===== src/rtl/seg_scan6.sv =====
// Six-digit multiplexed seven-segment scanner with a frame-synchronous shadow
// register, leading-zero suppression and a blanking gap at the start of each slot.
module seg_scan6 #(
    parameter int SCAN_CYC  = 50000,
    parameter int BLANK_CYC = 500
) (
    input  logic        clk,
    input  logic        rst,
    input  logic [23:0] data_in,
    input  logic [5:0]  point,
    input  logic        blank_en,
    input  logic        data_vld,
    output logic        data_rdy,
    output logic [5:0]  sel,
    output logic [7:0]  seg
);

    localparam int CW = (SCAN_CYC > 1) ? $clog2(SCAN_CYC) : 1;

    logic [CW-1:0] cnt_q, cnt_d;
    logic [2:0]    idx_q, idx_d;
    logic          pending_q, pending_d;
    logic [23:0]   shd_data_q, shd_data_d;
    logic [5:0]    shd_point_q, shd_point_d;
    logic          shd_blank_q, shd_blank_d;
    logic [23:0]   disp_data_q, disp_data_d;
    logic [5:0]    disp_point_q, disp_point_d;
    logic          disp_blank_q, disp_blank_d;
    logic [5:0]    sel_q, sel_d;
    logic [7:0]    seg_q, seg_d;

    logic       slot_end;
    logic       frame_end;
    logic       xfer;
    logic [5:0] upper_zero;
    logic [3:0] nib;
    logic       dp;
    logic       blank;

    function automatic logic [6:0] hex7(input logic [3:0] n);
        case (n)
            4'h0: hex7 = 7'b1000000;
            4'h1: hex7 = 7'b1111001;
            4'h2: hex7 = 7'b0100100;
            4'h3: hex7 = 7'b0110000;
            4'h4: hex7 = 7'b0011001;
            4'h5: hex7 = 7'b0010010;
            4'h6: hex7 = 7'b0000010;
            4'h7: hex7 = 7'b1111000;
            4'h8: hex7 = 7'b0000000;
            4'h9: hex7 = 7'b0010000;
            4'hA: hex7 = 7'b0001000;
            4'hB: hex7 = 7'b0000011;
            4'hC: hex7 = 7'b1000110;
            4'hD: hex7 = 7'b0100001;
            4'hE: hex7 = 7'b0000110;
            default: hex7 = 7'b0001110;
        endcase
    endfunction

    assign slot_end  = (cnt_q == CW'(SCAN_CYC - 1));
    assign frame_end = slot_end && (idx_q == 3'd5);
    assign xfer      = data_vld && !pending_q;
    assign data_rdy  = !pending_q;
    assign sel       = sel_q;
    assign seg       = seg_q;

    // upper_zero[i]: digits i..5 carry neither a nonzero nibble nor a point.
    always_comb begin
        upper_zero[5] = (disp_data_q[23:20] == 4'h0) && !disp_point_q[5];
        for (int i = 4; i >= 0; i--) begin
            upper_zero[i] = upper_zero[i+1] && (disp_data_q[4*i +: 4] == 4'h0)
                            && !disp_point_q[i];
        end
    end

    always_comb begin
        // NOTE: every output of this block gets a default first so no path leaves it unassigned and infers a latch.
        cnt_d        = slot_end ? '0 : cnt_q + 1'b1;
        idx_d        = idx_q;
        pending_d    = pending_q;
        shd_data_d   = shd_data_q;
        shd_point_d  = shd_point_q;
        shd_blank_d  = shd_blank_q;
        disp_data_d  = disp_data_q;
        disp_point_d = disp_point_q;
        disp_blank_d = disp_blank_q;
        nib          = 4'h0;
        dp           = 1'b0;
        blank        = 1'b0;

        if (slot_end) begin
            idx_d = (idx_q == 3'd5) ? 3'd0 : idx_q + 3'd1;
        end

        // A boundary load and a new capture are exclusive: capture needs pending clear.
        if (frame_end && pending_q) begin
            disp_data_d  = shd_data_q;
            disp_point_d = shd_point_q;
            disp_blank_d = shd_blank_q;
            pending_d    = 1'b0;
        end else if (xfer) begin
            shd_data_d  = data_in;
            shd_point_d = point;
            shd_blank_d = blank_en;
            pending_d   = 1'b1;
        end

        for (int i = 0; i < 6; i++) begin
            if (idx_q == 3'(i)) begin
                nib   = disp_data_q[4*i +: 4];
                dp    = disp_point_q[i];
                blank = (i != 0) && disp_blank_q && upper_zero[i];
            end
        end

        seg_d = blank ? 8'hFF : {~dp, hex7(nib)};
        sel_d = (cnt_q < CW'(BLANK_CYC)) ? 6'b000000 : (6'b000001 << idx_q);
    end

    // NOTE: state updates use non-blocking assignments so every register samples the pre-edge values.
    always_ff @(posedge clk or negedge rst) begin
        if (!rst) begin
            cnt_q        <= '0;
            idx_q        <= 3'd0;
            pending_q    <= 1'b0;
            // NOTE: shadow and display contents are reset too, so a fresh start shows zeros instead of stale data.
            shd_data_q   <= 24'h0;
            shd_point_q  <= 6'h0;
            shd_blank_q  <= 1'b0;
            disp_data_q  <= 24'h0;
            disp_point_q <= 6'h0;
            disp_blank_q <= 1'b0;
            sel_q        <= 6'b000000;
            seg_q        <= 8'hFF;
        end else begin
            cnt_q        <= cnt_d;
            idx_q        <= idx_d;
            pending_q    <= pending_d;
            shd_data_q   <= shd_data_d;
            shd_point_q  <= shd_point_d;
            shd_blank_q  <= shd_blank_d;
            disp_data_q  <= disp_data_d;
            disp_point_q <= disp_point_d;
            disp_blank_q <= disp_blank_d;
            sel_q        <= sel_d;
            seg_q        <= seg_d;
        end
    end

endmodule

===== config.mk =====
export PLATFORM = ihp-sg13g2
export DESIGN_NAME = seg_scan6
export DESIGN_NICKNAME = d
export VERILOG_FILES = /design/src/rtl/seg_scan6.sv
export SDC_FILE = /design/constraint.sdc
export NUM_CORES = 1
export LEC_CHECK = 0
export ABC_AREA = 1
export BUFFER_PORTS_ARGS = -buffer_cell sg13g2_buf_2
export CORE_ASPECT_RATIO = 0.6
export CORE_MARGIN = 22
export CORE_UTILIZATION = 58
export CTS_CLUSTER_SIZE = 7
export DETAILED_ROUTE_END_ITERATION = 10
export PLACE_DENSITY = 0.89
export REMOVE_ABC_BUFFERS = 1
export SLEW_MARGIN = 20
export SYNTH_ARGS = -nofsm -noshare
export SYNTH_HDL_FRONTEND = slang
export SYNTH_SLANG_ARGS = --single-unit

===== constraint.sdc =====
create_clock -name clk -period 1.25 [get_ports clk]
set_input_delay 0.125 -clock clk [delete_from_list [all_inputs] [get_ports clk]]
set_output_delay 0.125 -clock clk [all_outputs]
set_load 0.05 [all_outputs]

After elaboration in Yosys (flattened, before gate mapping)
Memories as Yosys holds them, arrays and structs flattened.
Cells that the tools add are included.
{"block": "op_classes", "addsub": 2, "n_lt_le_gt_ge": 1, "eq_ne": 6, "shift": 1, "mux": 23, "bitwise_logic": 2, "reduce_logical": 31}
{"operator": "4-bit 2-to-1 mux", "count": 6}
{"operator": "4-bit zero test", "count": 5}
{"operator": "1-bit logical AND", "count": 17}
{"operator": "16-bit by 1-bit adder with 16-bit output, second input constant", "count": 1}
{"operator": "16-bit == test, second input constant", "count": 1}
{"operator": "16-bit by 9-bit less-than comparator with 1-bit output, second input constant", "count": 1}
{"operator": "16-bit 2-to-1 mux", "count": 1}
{"operator": "1-bit 2-to-1 mux", "count": 13}
{"operator": "8-bit 2-to-1 mux", "count": 1}
{"operator": "3-bit by 2-bit == test with 1-bit output, second input constant", "count": 2}
{"operator": "3-bit == test, second input constant", "count": 2}
{"operator": "1-bit zero test", "count": 6}
{"operator": "6-bit 2-to-1 mux", "count": 1}
{"operator": "1-bit by 3-bit left shift with 6-bit output, first input constant", "count": 1}
{"operator": "3-bit by 1-bit adder with 3-bit output, second input constant", "count": 1}
{"operator": "3-bit by 1-bit == test with 1-bit output, second input constant", "count": 1}
{"operator": "3-bit zero test", "count": 1}
{"operator": "3-bit 2-to-1 mux", "count": 1}
{"operator": "1-bit inverter", "count": 2}
{"operator": "2-bit AND reduction", "count": 1}
{"operator": "2-bit nonzero test", "count": 1}
{"block": "totals", "reg_bits": 96, "mem_bits_ro": 112, "elab_cells": 78, "memories": 1}
{"name": "(no name shown)", "words": 16, "word_bits": 7, "rd": 1, "rd_clocked_by_memory_dff": 0, "write_ports": 0, "line_no": "41", "source": "case (n)"}

Longest topological paths before layout
Gate-level depths: netlist of the first run.
{"block": "logic_depth", "ltp_word": 17, "depth_mapped": 14, "depth_no_buf": 13}

Least setup slack after synthesis of the first run
No wires, ideal clock.
{"block": "synth_path", "path_kind": "reg-to-reg", "start": "register cnt_q[0]", "end": "register cnt_q[15]", "setup_ns": 0.119, "arrival_time_ns": 1.017, "required_time_ns": 1.131, "path_slack_ns": 0.114, "stages_incl_launch_ff": 8, "n_path_buf": 0, "period_less_slack_ns": 1.136, "path_cell_list": "dfrbpq_1 nand2_2 nor3_2 nand4_1 nor3_2 nand3_1 nand2_1 nor2b_2"}
{"block": "synth_via", "elab_chain_len": 2}
{"element": "start: declaration", "line_no": "20", "source": "logic [CW-1:0] cnt_q, cnt_d;"}
{"element": "start signal: assignment", "line_no": "137", "source": "cnt_q <= cnt_d;"}
{"element": "16-bit by 1-bit adder with 16-bit output or 16-bit == test (tied branches)", "line_no": "79, 61"}
{"element": "16-bit 2-to-1 mux *", "line_no": "79", "source": "cnt_d = slot_end ? '0 : cnt_q + 1'b1;"}
{"element": "net cnt_d[15]", "line_no": "20"}
The timed path passes the listed nets; every way through them passes the cells marked *.
A chain may end at the register's enable or synchronous reset.

Final worst setup path of the first run
{"block": "layout_path", "start": "register idx_q[2]", "end": "register seg_q[1] (netlist: seg[1])"}
{"block": "layout_via", "elab_chain_len": 9}
{"element": "start: declaration", "line_no": "21", "source": "logic [2:0] idx_q, idx_d;"}
{"element": "start signal: assignment", "line_no": "138", "source": "idx_q <= idx_d;"}
{"element": "3-bit zero test", "line_no": "110", "source": "if (idx_q == 3'(i)) begin"}
{"element": "4-bit 2-to-1 mux (6 in series)", "line_no": "110"}
{"element": "memory read 16 x 7 bit"}
{"element": "8-bit 2-to-1 mux *", "line_no": "117", "source": "seg_d = blank ? 8'hFF : {~dp, hex7(nib)};"}
{"element": "end signal: assignment", "line_no": "147", "source": "seg_q <= seg_d;"}
{"element": "end: declaration", "line_no": "30", "source": "logic [7:0] seg_q, seg_d;"}
Mark *: on every way between the ends. The rest lies on a longest branch, timed or not.

==> results.json, run 1 <==
{
  "yosys.cell_types.count": 29,
  "postPlaceCellArea_sq_um": 8690,
  "peakVddDrop_mv": 10.7,
  "setup_viol": 7,
  "rows": 23,
  "grt-ovfl-total": 0,
  "post_synth.cell_area_avg_sq_um": 18.1,
  "fin_skew_ns": 0.00370,
  "timing.fmax_mhz": 773,
  "cts_buffer_depth": 2,
  "min_period_ns": 1.29,
  "layout_commonest_cell": "dfrbpq_1",
  "via_count": 3488,
  "gp_congestion": 0.524,
  "status": "finished with violations",
  "timing.final.ws_setup_ns": -0.0442,
  "viasPerCell": 6.03,
  "drt_iter0_markers": 213,
  "layout-drive-gt1-share_pct": 24.2,
  "synthToLayoutAreaGrowth_pct": 25.4,
  "start_util_pct": 60.5,
  "ant_nets": 0,
  "relSlewSlack_pct": 87.9,
  "cts_hold_buf": 0,
  "start_kind": "register",
  "grt_setup_unrepaired": "true",
  "synth.area.top_cells": "dfrbpq_1 (59%), nand2_1 (7.6%), mux2_1 (7.1%), o21ai_1 (5.0%), inv_1 (4.1%)",
  "hpwl_um": 10600,
  "finalMaxSlewViolations": 0,
  "num_antenna_cells": 0,
  "die_width_um": 195,
  "htreeDepth": 4,
  "final_hold_viol_count": 0,
  "root_buffer": "buf_8",
  "p_per_area_nw_per_um2": 702,
  "end_kind": "register",
  "synth_top_area_cell": "dfrbpq_1",
  "final_cell_area_sq_um": 9940,
  "utilization_pct": 75.9,
  "port_buffers": 48,
  "critical_path_required_ns": 1.42,
  "wl_um": 15000,
  "tightestPinTransition_ns": 0.303,
  "core_area_sq_um": 13100,
  "critPathKind": "register to register",
  "cts_sinks": 96,
  "nWellTaps": 0,
  "drtPass1Iterations": 4,
  "yosysWarnings": 1,
  "worstPathMaxFanout": 5,
  "seqCellArea_sq_um": 4720,
  "synth-seq-area-share_pct": 59.3,
  "grt_first_pass_wirelength_um": 22100,
  "ys_ff_latch": 96,
  "drc": 0,
  "fin_nets": 614,
  "grt_start_max_net_pins": 17,
  "cts_tree": "built",
  "synth.top_cell.area_share_pct": 59.3,
  "die_area_sq_um": 26200,
  "final_cell_mix": "dfrbpq_1 (88), nand2_1 (71), buf_1 (62), inv_1 (58), buf_2 (58)",
  "tns_ns": -0.166,
  "syn-instance-count": 439,
  "multi_input_area_sq_um": 2780,
  "clock_latency_ns": 0.29,
  "cts.reportedPaths.clkPinSlew_ns": 0.03,
  "drv_fanout": 1,
  "synthesis.area_sq_um": 7930,
  "grt_pass1_vias": 3437,
  "leakagePower_nw": 287,
  "cts_buffers": 17,
  "hold_class": "primary input to register",
  "timing.final.crit_share_pct": 104,
  "die_h_um": 135,
  "ios": 49,
  "violations": "fanout limit, setup timing",
  "crit_arrival_ns": 1.47,
  "cap_violations": 0,
  "fillCellCount": 493,
  "wire_per_inst_um": 26.0,
  "grt_usage_pct": 7.26,
  "antenna_found_initial": 0
}
[layout make-up]
| cell class | instances | area share, % |
|---|---|---|
| inverter | 64 | 3.65 |
| multi-input combinational | 267 | 28.0 |
| sequential | 96 | 47.4 |
| timing repair buffer | 134 | 13.4 |
| clock buffer | 17 | 7.54 |
[Yosys cell counts]
cell type and n:
inv_1 60, inv_2 4, buf_8 7, nor3_1 13
nor4_1 4, buf_4 1, buf_2 1, nand4_1 5
dfrbpq_1 96, xnor2_1 9, and2_1 1, mux2_1 31
nor2_2 1, nand2_1 83, o21ai_1 44, nor2b_2 1
nand2b_2 1, nand2_2 2, a22oi_1 3, nand2b_1 2
nand3_1 12, nor2b_1 2, nor2_1 32, and3_1 1
buf_1 3, a21oi_1 9, nor3_2 7, nor4_2 1
xor2_1 3
[power breakdown]
group / switching (mW) / internal [mW]
sequential: 0 / 4.11
clock: 0.868 / 1.91
combinational: 0.0493 / 0.0347
[cell families after synthesis]
logic type / share of synthesized area [%]
XOR/XNOR: 2.20
AO/OA/AOI/OAI: 6.47
multiplexers: 7.09
AND/OR/NAND/NOR: 17.8
flip-flops: 59.3
buffers and inverters: 7.14
[critical path: stages (launching register included)]
cell and delay [ns]:
dfrbpq_2 0.21, buf_8 0.09, nor3_2 0.17, buf_1 0.13, nand2_1 0.07, nand3_1 0.09, nand2b_1 0.13, buf_1 0.10
nand2_1 0.06, a21oi_1 0.09, nor2_1 0.04
[routing by layer]
layer	wire, um	track usage [%]
Metal3	6400	11.6
Metal4	699	0.175
Metal5	0	0
Metal2	7920	18.1
[sequential cells by signal (all words and copies together), names as in the netlist, 3 cells and up]
register and flops:
disp_data_q 24, shd_data_q 24, cnt_q 16, seg 8, disp_point_q 6, sel 6, shd_point_q 6, idx_q 3
[metrics by stage]
step / setup WS (ns) / hold WS, ns / cells / power (mW)
5_1_grt: -0.141 / 0.00473 / 578 / 7.12
3_5_place_dp: -0.0634 / 0.274 / 531 / 4.23
4_1_cts: 0.00140 / 0.00627 / 554 / 7.02
2_1_floorplan: -0.721 / 0.222 / 427 / 4.15
6_report: -0.0442 / 0.0268 / 578 / 6.98
3_3_place_gp: -0.00164 / 0.267 / 531 / 4.23
[timing repair]
item                                   in CTS  in global routing
gates cloned                                0                  0
gates resized for setup                    21                 32
pin swaps                                   6                 15
setup buffers                               6                 24
endpoints found under the hold margin       0                  0
setup endpoints to repair                  37                 40
[final timing paths]
check / start / end / slack [ns] / cells after the start
worst max-delay path: idx_q[2]$_DFFE_PN0P_ / seg[1]$_DFF_PN1_ / -0.04 / 10
worst min-delay path: data_in[11] / shd_data_q[11]$_DFFE_PN0P_ / 0.03 / 2
worst max register to register: idx_q[2]$_DFFE_PN0P_ / seg[1]$_DFF_PN1_ / -0.04 / 10
worst min register to register: cnt_q[1]$_DFF_PN0_ / cnt_q[1]$_DFF_PN0_ / 0.28 / 1
max in group asynchronous: rst / disp_point_q[0]$_DFFE_PN0P_ / 0.70 / 3
min in group asynchronous: rst / shd_data_q[14]$_DFFE_PN0P_ / 0.08 / 1
Note: power is estimated with default switching activity, not from simulation.
==> run 2, diff against run 1 <==
--- a/config.mk
+++ b/config.mk
@@ -7,12 +7,14 @@
 export LEC_CHECK = 0
 export ABC_AREA = 1
 export BUFFER_PORTS_ARGS = -buffer_cell sg13g2_buf_2
+export CELL_PAD_IN_SITES_DETAIL_PLACEMENT = 0
+export CELL_PAD_IN_SITES_GLOBAL_PLACEMENT = 2
 export CORE_ASPECT_RATIO = 0.6
 export CORE_MARGIN = 22
-export CORE_UTILIZATION = 58
+export CORE_UTILIZATION = 40
 export CTS_CLUSTER_SIZE = 7
 export DETAILED_ROUTE_END_ITERATION = 10
-export PLACE_DENSITY = 0.89
+export PLACE_DENSITY = 0.88
 export REMOVE_ABC_BUFFERS = 1
 export SLEW_MARGIN = 20
 export SYNTH_ARGS = -nofsm -noshare
==> results.json, run 2 (same netlist as run 1, synthesis figures left out) <==
{
  "final_hold_viol_count": 0,
  "cap_violations": 0,
  "highest_layer": "Metal4",
  "grt_first_pass_wirelength_um": 21700,
  "min_period_ns": 1.26,
  "grt_pass1_vias": 3530,
  "finalMaxSlewViolations": 0,
  "hold_end": "shd_data_q[5]$_DFFE_PN0P_",
  "tns_ns": -0.00507,
  "r2r_setup_slack_ns": -0.005,
  "tightestPinTransition_ns": 0.265,
  "relSlewSlack_pct": 89.4,
  "cts_tree": "built",
  "via_count": 3287,
  "port_buffers": 48,
  "die_area_sq_um": 34600,
  "wl_metal4_um": 302,
  "cts_sinks": 96,
  "fin_skew_ns": 0.00647,
  "drc": 0,
  "rows": 28,
  "rr_startpoint": "idx_q[1]$_DFFE_PN0P_",
  "root_buffer": "buf_8",
  "ios": 49,
  "htreeDepth": 4,
  "crit_arrival_ns": 1.44,
  "r2r_cells": 9,
  "final_cell_mix": "dfrbpq_1 (89), buf_2 (67), buf_1 (60), inv_1 (58), o21ai_1 (44)",
  "violations": "fanout limit, setup timing",
  "synthToLayoutAreaGrowth_pct": 31.4,
  "status": "finished with violations",
  "end_kind": "register",
  "min-delay-start": "data_in[5]",
  "leakagePower_nw": 628,
  "wl_metal3_um": 6880,
  "drt_iter0_markers": 160,
  "peakVddDrop_mv": 32.4,
  "cts.reportedPaths.clkPinSlew_ns": 0.03,
  "start_kind": "register",
  "die_h_um": 153,
  "wire_per_inst_um": 23.9,
  "postPlaceCellArea_sq_um": 8820,
  "timing.fmax_mhz": 797,
  "final_cell_area_sq_um": 10400,
  "timing.final.ws_setup_ns": -0.00507,
  "p_per_area_nw_per_um2": 672,
  "hold_class": "primary input to register",
  "worstHoldPathCells": 2,
  "grt-ovfl-total": 0,
  "worstPathMaxFanout": 6,
  "gp_congestion": 0.499,
  "timing.final.crit_share_pct": 100,
  "cts_buffer_depth": 2,
  "fillCellCount": 1056,
  "layout_commonest_cell": "dfrbpq_1",
  "cts_buffers": 17,
  "fin_nets": 631,
  "start_util_pct": 41.3,
  "critPathKind": "register to register",
  "die_width_um": 226,
  "largestRegisters": "disp_data_q x24, shd_data_q x24, cnt_q x16",
  "num_antenna_cells": 0,
  "wl_um": 14200,
  "grt_start_max_net_pins": 17,
  "viasPerCell": 5.52,
  "antenna_found_initial": 0,
  "critical_path_required_ns": 1.43,
  "hpwl_um": 10600,
  "grt_usage_pct": 5.47,
  "drtPass1Iterations": 4,
  "clock_latency_ns": 0.30,
  "ant_nets": 0,
  "core_area_sq_um": 19200,
  "grt_setup_unrepaired": "true",
  "layout-drive-gt1-share_pct": 31.1,
  "setup_viol": 1,
  "r2r_end": "seg[6]$_DFF_PN1_",
  "nWellTaps": 0,
  "drv_fanout": 1,
  "wl_metal2_um": 7060
}
[run 2: cell types whose count changed in the layout (fill, tap and decap cells not counted), sizes merged]
cell / delta
buf: +10
dlygate4sd3: +7
[run 2: per-layer routing]
layer / track usage (%) / up-vias
Metal4: 0 / 0
Metal2: 11.6 / 1434
Metal3: 10.4 / 48
Metal5: 0 / -
Metal1: - / 1805
[run 2: layout make-up]
cell class	instances	area, sq um	area share, %
sequential	96	4720	45.2
multi-input combinational	267	2900	27.8
timing repair buffer	151	1690	16.2
clock buffer	17	749	7.19
inverter	64	370	3.55
[run 2: critical path: stages, from the launching register on]
cell and delay (ns):
dfrbpq_2 0.21, buf_8 0.09, nor3_2 0.18, nand2_1 0.11, nand3_1 0.09, nand2b_2 0.15
nand2_2 0.09, buf_1 0.10, nor3_2 0.08, nor2_1 0.05
[run 2: metrics by stage]
stage	cells	util, %	hold WS [ns]	power (mW)	setup WS [ns]
after detailed placement	549	45.9	0.279	4.23	-0.0623
after global placement	549	45.9	0.268	4.23	-0.0435
final	595	54.3	0.0221	7.01	-0.00507
after CTS	577	50.7	0.000114	7.04	-0.00413
after floorplan	427	-	0.222	4.15	-0.721
after global routing	595	54.3	-0.00483	7.17	-0.0715
[run 2: power by group]
group	internal, mW	switching [mW]	total [mW]
Clock	1.91	0.882	2.80
Sequential	4.11	0	4.11
Combinational	0.0486	0.0498	0.0984
Total	6.07	0.932	7.01
[run 2: what timing repair did]
action | in CTS | in global routing
gates resized for setup | 19 | 83
endpoints found under the setup margin | 33 | 42
hold buffers | 4 | 3
pin swaps | 10 | 27
setup buffers | 7 | 16
endpoints found under the hold margin | 4 | 3
[run 2: worst max-delay path by stage]
stage                                    start  cells after the start                         end
after floorplan             cnt_q[0]$_DFF_PN0_                      8    disp_blank_q$_DFFE_PN0P_
after global placement    idx_q[2]$_DFFE_PN0P_                     12            seg[1]$_DFF_PN1_
after detailed placement  idx_q[2]$_DFFE_PN0P_                     12            seg[1]$_DFF_PN1_
after CTS                  cnt_q[11]$_DFF_PN0_                      8  disp_data_q[4]$_DFFE_PN0P_
after global routing      idx_q[1]$_DFFE_PN0P_                     12            seg[1]$_DFF_PN1_
final                     idx_q[1]$_DFFE_PN0P_                      9            seg[6]$_DFF_PN1_
==> run 3, diff against run 2 <==
--- a/config.mk
+++ b/config.mk
@@ -11,11 +11,10 @@
 export CELL_PAD_IN_SITES_GLOBAL_PLACEMENT = 2
 export CORE_ASPECT_RATIO = 0.6
 export CORE_MARGIN = 22
-export CORE_UTILIZATION = 40
+export CORE_UTILIZATION = 43
 export CTS_CLUSTER_SIZE = 7
 export DETAILED_ROUTE_END_ITERATION = 10
-export PLACE_DENSITY = 0.88
-export REMOVE_ABC_BUFFERS = 1
+export PLACE_DENSITY = 0.94
 export SLEW_MARGIN = 20
 export SYNTH_ARGS = -nofsm -noshare
 export SYNTH_HDL_FRONTEND = slang
==> constraint.sdc (replaced) <==
create_clock -name clk -period 1.5 [get_ports clk]
set_input_delay 0.15 -clock clk [delete_from_list [all_inputs] [get_ports clk]]
set_output_delay 0.15 -clock clk [all_outputs]
set_load 0.05 [all_outputs]
==> results.json, run 3 (same netlist as run 1, synthesis figures left out) <==
{
  "status": "finished with violations",
  "violations": "fanout limit",
  "fin_nets": 579,
  "synthToLayoutAreaGrowth_pct": 17.7,
  "critPathKind": "register to register",
  "rows": 27,
  "wl_metal2_um": 6270,
  "root_buffer": "buf_8",
  "path_buf_inv": 3,
  "final_cell_mix": "dfrbpq_1 (96), nand2_1 (82), inv_1 (60), buf_2 (57), o21ai_1 (44)",
  "cts_buffer_depth": 2,
  "die_area_sq_um": 32700,
  "start_kind": "register",
  "start_util_pct": 44.4,
  "seqPwrFrac_pct": 58.8,
  "wire_per_inst_um": 24.7,
  "placed_cells": 518,
  "layout_commonest_cell": "dfrbpq_1",
  "hold_class": "primary input to register",
  "postPlaceCellArea_sq_um": 8520,
  "die_width_um": 219,
  "ant_nets": 0,
  "end_kind": "register",
  "cts_tree": "built",
  "power_frac_comb_pct": 1.2,
  "finalMaxSlewViolations": 0,
  "largestRegisters": "disp_data_q x24, shd_data_q x24, cnt_q x16",
  "grt_pass1_vias": 3426,
  "fin_skew_ns": 0.00354,
  "drt_iter0_markers": 140,
  "drc": 0,
  "peakVddDrop_mv": 14.7,
  "slowest_stage": "dfrbpq_1",
  "place_ws_ns": 0.0809,
  "cap_violations": 0,
  "syn_nets": 473,
  "timing.fmax_mhz": 702,
  "timing.final.ws_setup_ns": 0.0755,
  "wl_metal3_um": 6970,
  "nWellTaps": 0,
  "switching_share_pct": 13.3,
  "hpwl_um": 10800,
  "path_cells": "nand2_2, nor3_2, inv_2, nor2_1, nand2_2, nor3_2, buf_8, buf_1, nand2_1, o21ai_1",
  "utilization_pct": 52.2,
  "relSlewSlack_pct": 87.8,
  "p_per_area_nw_per_um2": 623,
  "htreeDepth": 4,
  "worstPathMaxFanout": 8,
  "wl_um": 13400,
  "layout-drive-gt1-share_pct": 17.5,
  "cp_top_family": "simple AND/OR/NAND/NOR gates",
  "final_hold_viol_count": 0,
  "port_buffers": 48,
  "grt_usage_pct": 5.79,
  "grt-ovfl-total": 0,
  "cpPeakStageDelay_ns": 0.22,
  "min_period_ns": 1.42,
  "cts_hold_buf": 0,
  "via_count": 3186,
  "drv_fanout": 1,
  "clock_latency_ns": 0.30,
  "core_area_sq_um": 17900,
  "tightestPinTransition_ns": 0.307,
  "drtPass1Iterations": 5,
  "num_antenna_cells": 0,
  "ios": 49,
  "viasPerCell": 5.87,
  "highest_layer": "Metal5",
  "leakagePower_nw": 590,
  "switching_power_mw": 0.773,
  "grt_start_max_net_pins": 17,
  "stdcell_count": 543,
  "die_h_um": 149,
  "critical_path_required_ns": 1.66,
  "final_cell_area_sq_um": 9340,
  "pwr-share-clk_pct": 40.0,
  "crit_arrival_ns": 1.58,
  "antenna_found_initial": 0,
  "cts_buffers": 17,
  "setup_viol": 0,
  "gp_congestion": 0.505,
  "grt_first_pass_wirelength_um": 21500,
  "wl_metal4_um": 158,
  "cts_sinks": 96,
  "cts.reportedPaths.clkPinSlew_ns": 0.03,
  "p_int_mw": 5.05,
  "timing.final.crit_share_pct": 95.0
}
-- run 3: changes by cell type in the layout (fill, tap and decap cells not counted), sizes merged --
cell and change:
buf -45, dlygate4sd3 -7
-- run 3: power by group through the flow --
stage	clock network (mW)	logic [mW]	registers [mW]
finish	2.33	0.0692	3.43
CTS	2.36	0.0705	3.42
floorplan	0	0.0000444	3.46
detailed placement	0	0.0702	3.46
global placement	0	0.0675	3.46
global route	2.46	0.0766	3.42
-- run 3: final cells by class --
cell class	count	area (sq um)
clock buffers	17	749
fillers	1005	8540
inverters	64	356
multi-input cells	267	2670
flip-flops and latches	96	4700
repair buffers	99	862
-- run 3: through the flow --
| step | hold WS (ns) | power (mW) | TNS (ns) |
|---|---|---|---|
| floorplan | 0.247 | 3.46 | 0 |
| global placement | 0.270 | 3.52 | 0 |
| detailed placement | 0.274 | 3.53 | 0 |
| CTS | 0.0206 | 5.86 | 0 |
| global route | 0.0180 | 5.96 | -0.0398 |
| finish | 0.0444 | 5.82 | 0 |
-- run 3: worst paths after layout --
path	slack (ns)	cells past startpoint	start	endpoint
worst max-delay path	0.08	10	cnt_q[0]$_DFF_PN0_	disp_data_q[9]$_DFFE_PN0P_
min in group asynchronous	0.20	2	rst	seg[1]$_DFF_PN1_
worst min register to register	0.28	1	cnt_q[1]$_DFF_PN0_	cnt_q[1]$_DFF_PN0_
worst max register to register	0.08	10	cnt_q[0]$_DFF_PN0_	disp_data_q[9]$_DFFE_PN0P_
worst min-delay path	0.04	2	data_in[12]	shd_data_q[12]$_DFFE_PN0P_
max in group asynchronous	0.88	3	rst	cnt_q[4]$_DFF_PN0_
-- run 3: repair_timing --
action / CTS / global route
setup endpoints to repair: 0 / 27
setup buffers: 0 / 8
gates resized for setup: 0 / 4
endpoints found under the hold margin: 0 / 0
-- run 3: layer usage --
metal   GRT usage, %  vias to the layer above
Metal5             0                        -
Metal4             0                        2
Metal3          10.8                       41
Metal2          12.5                     1438
Metal1             -                     1705
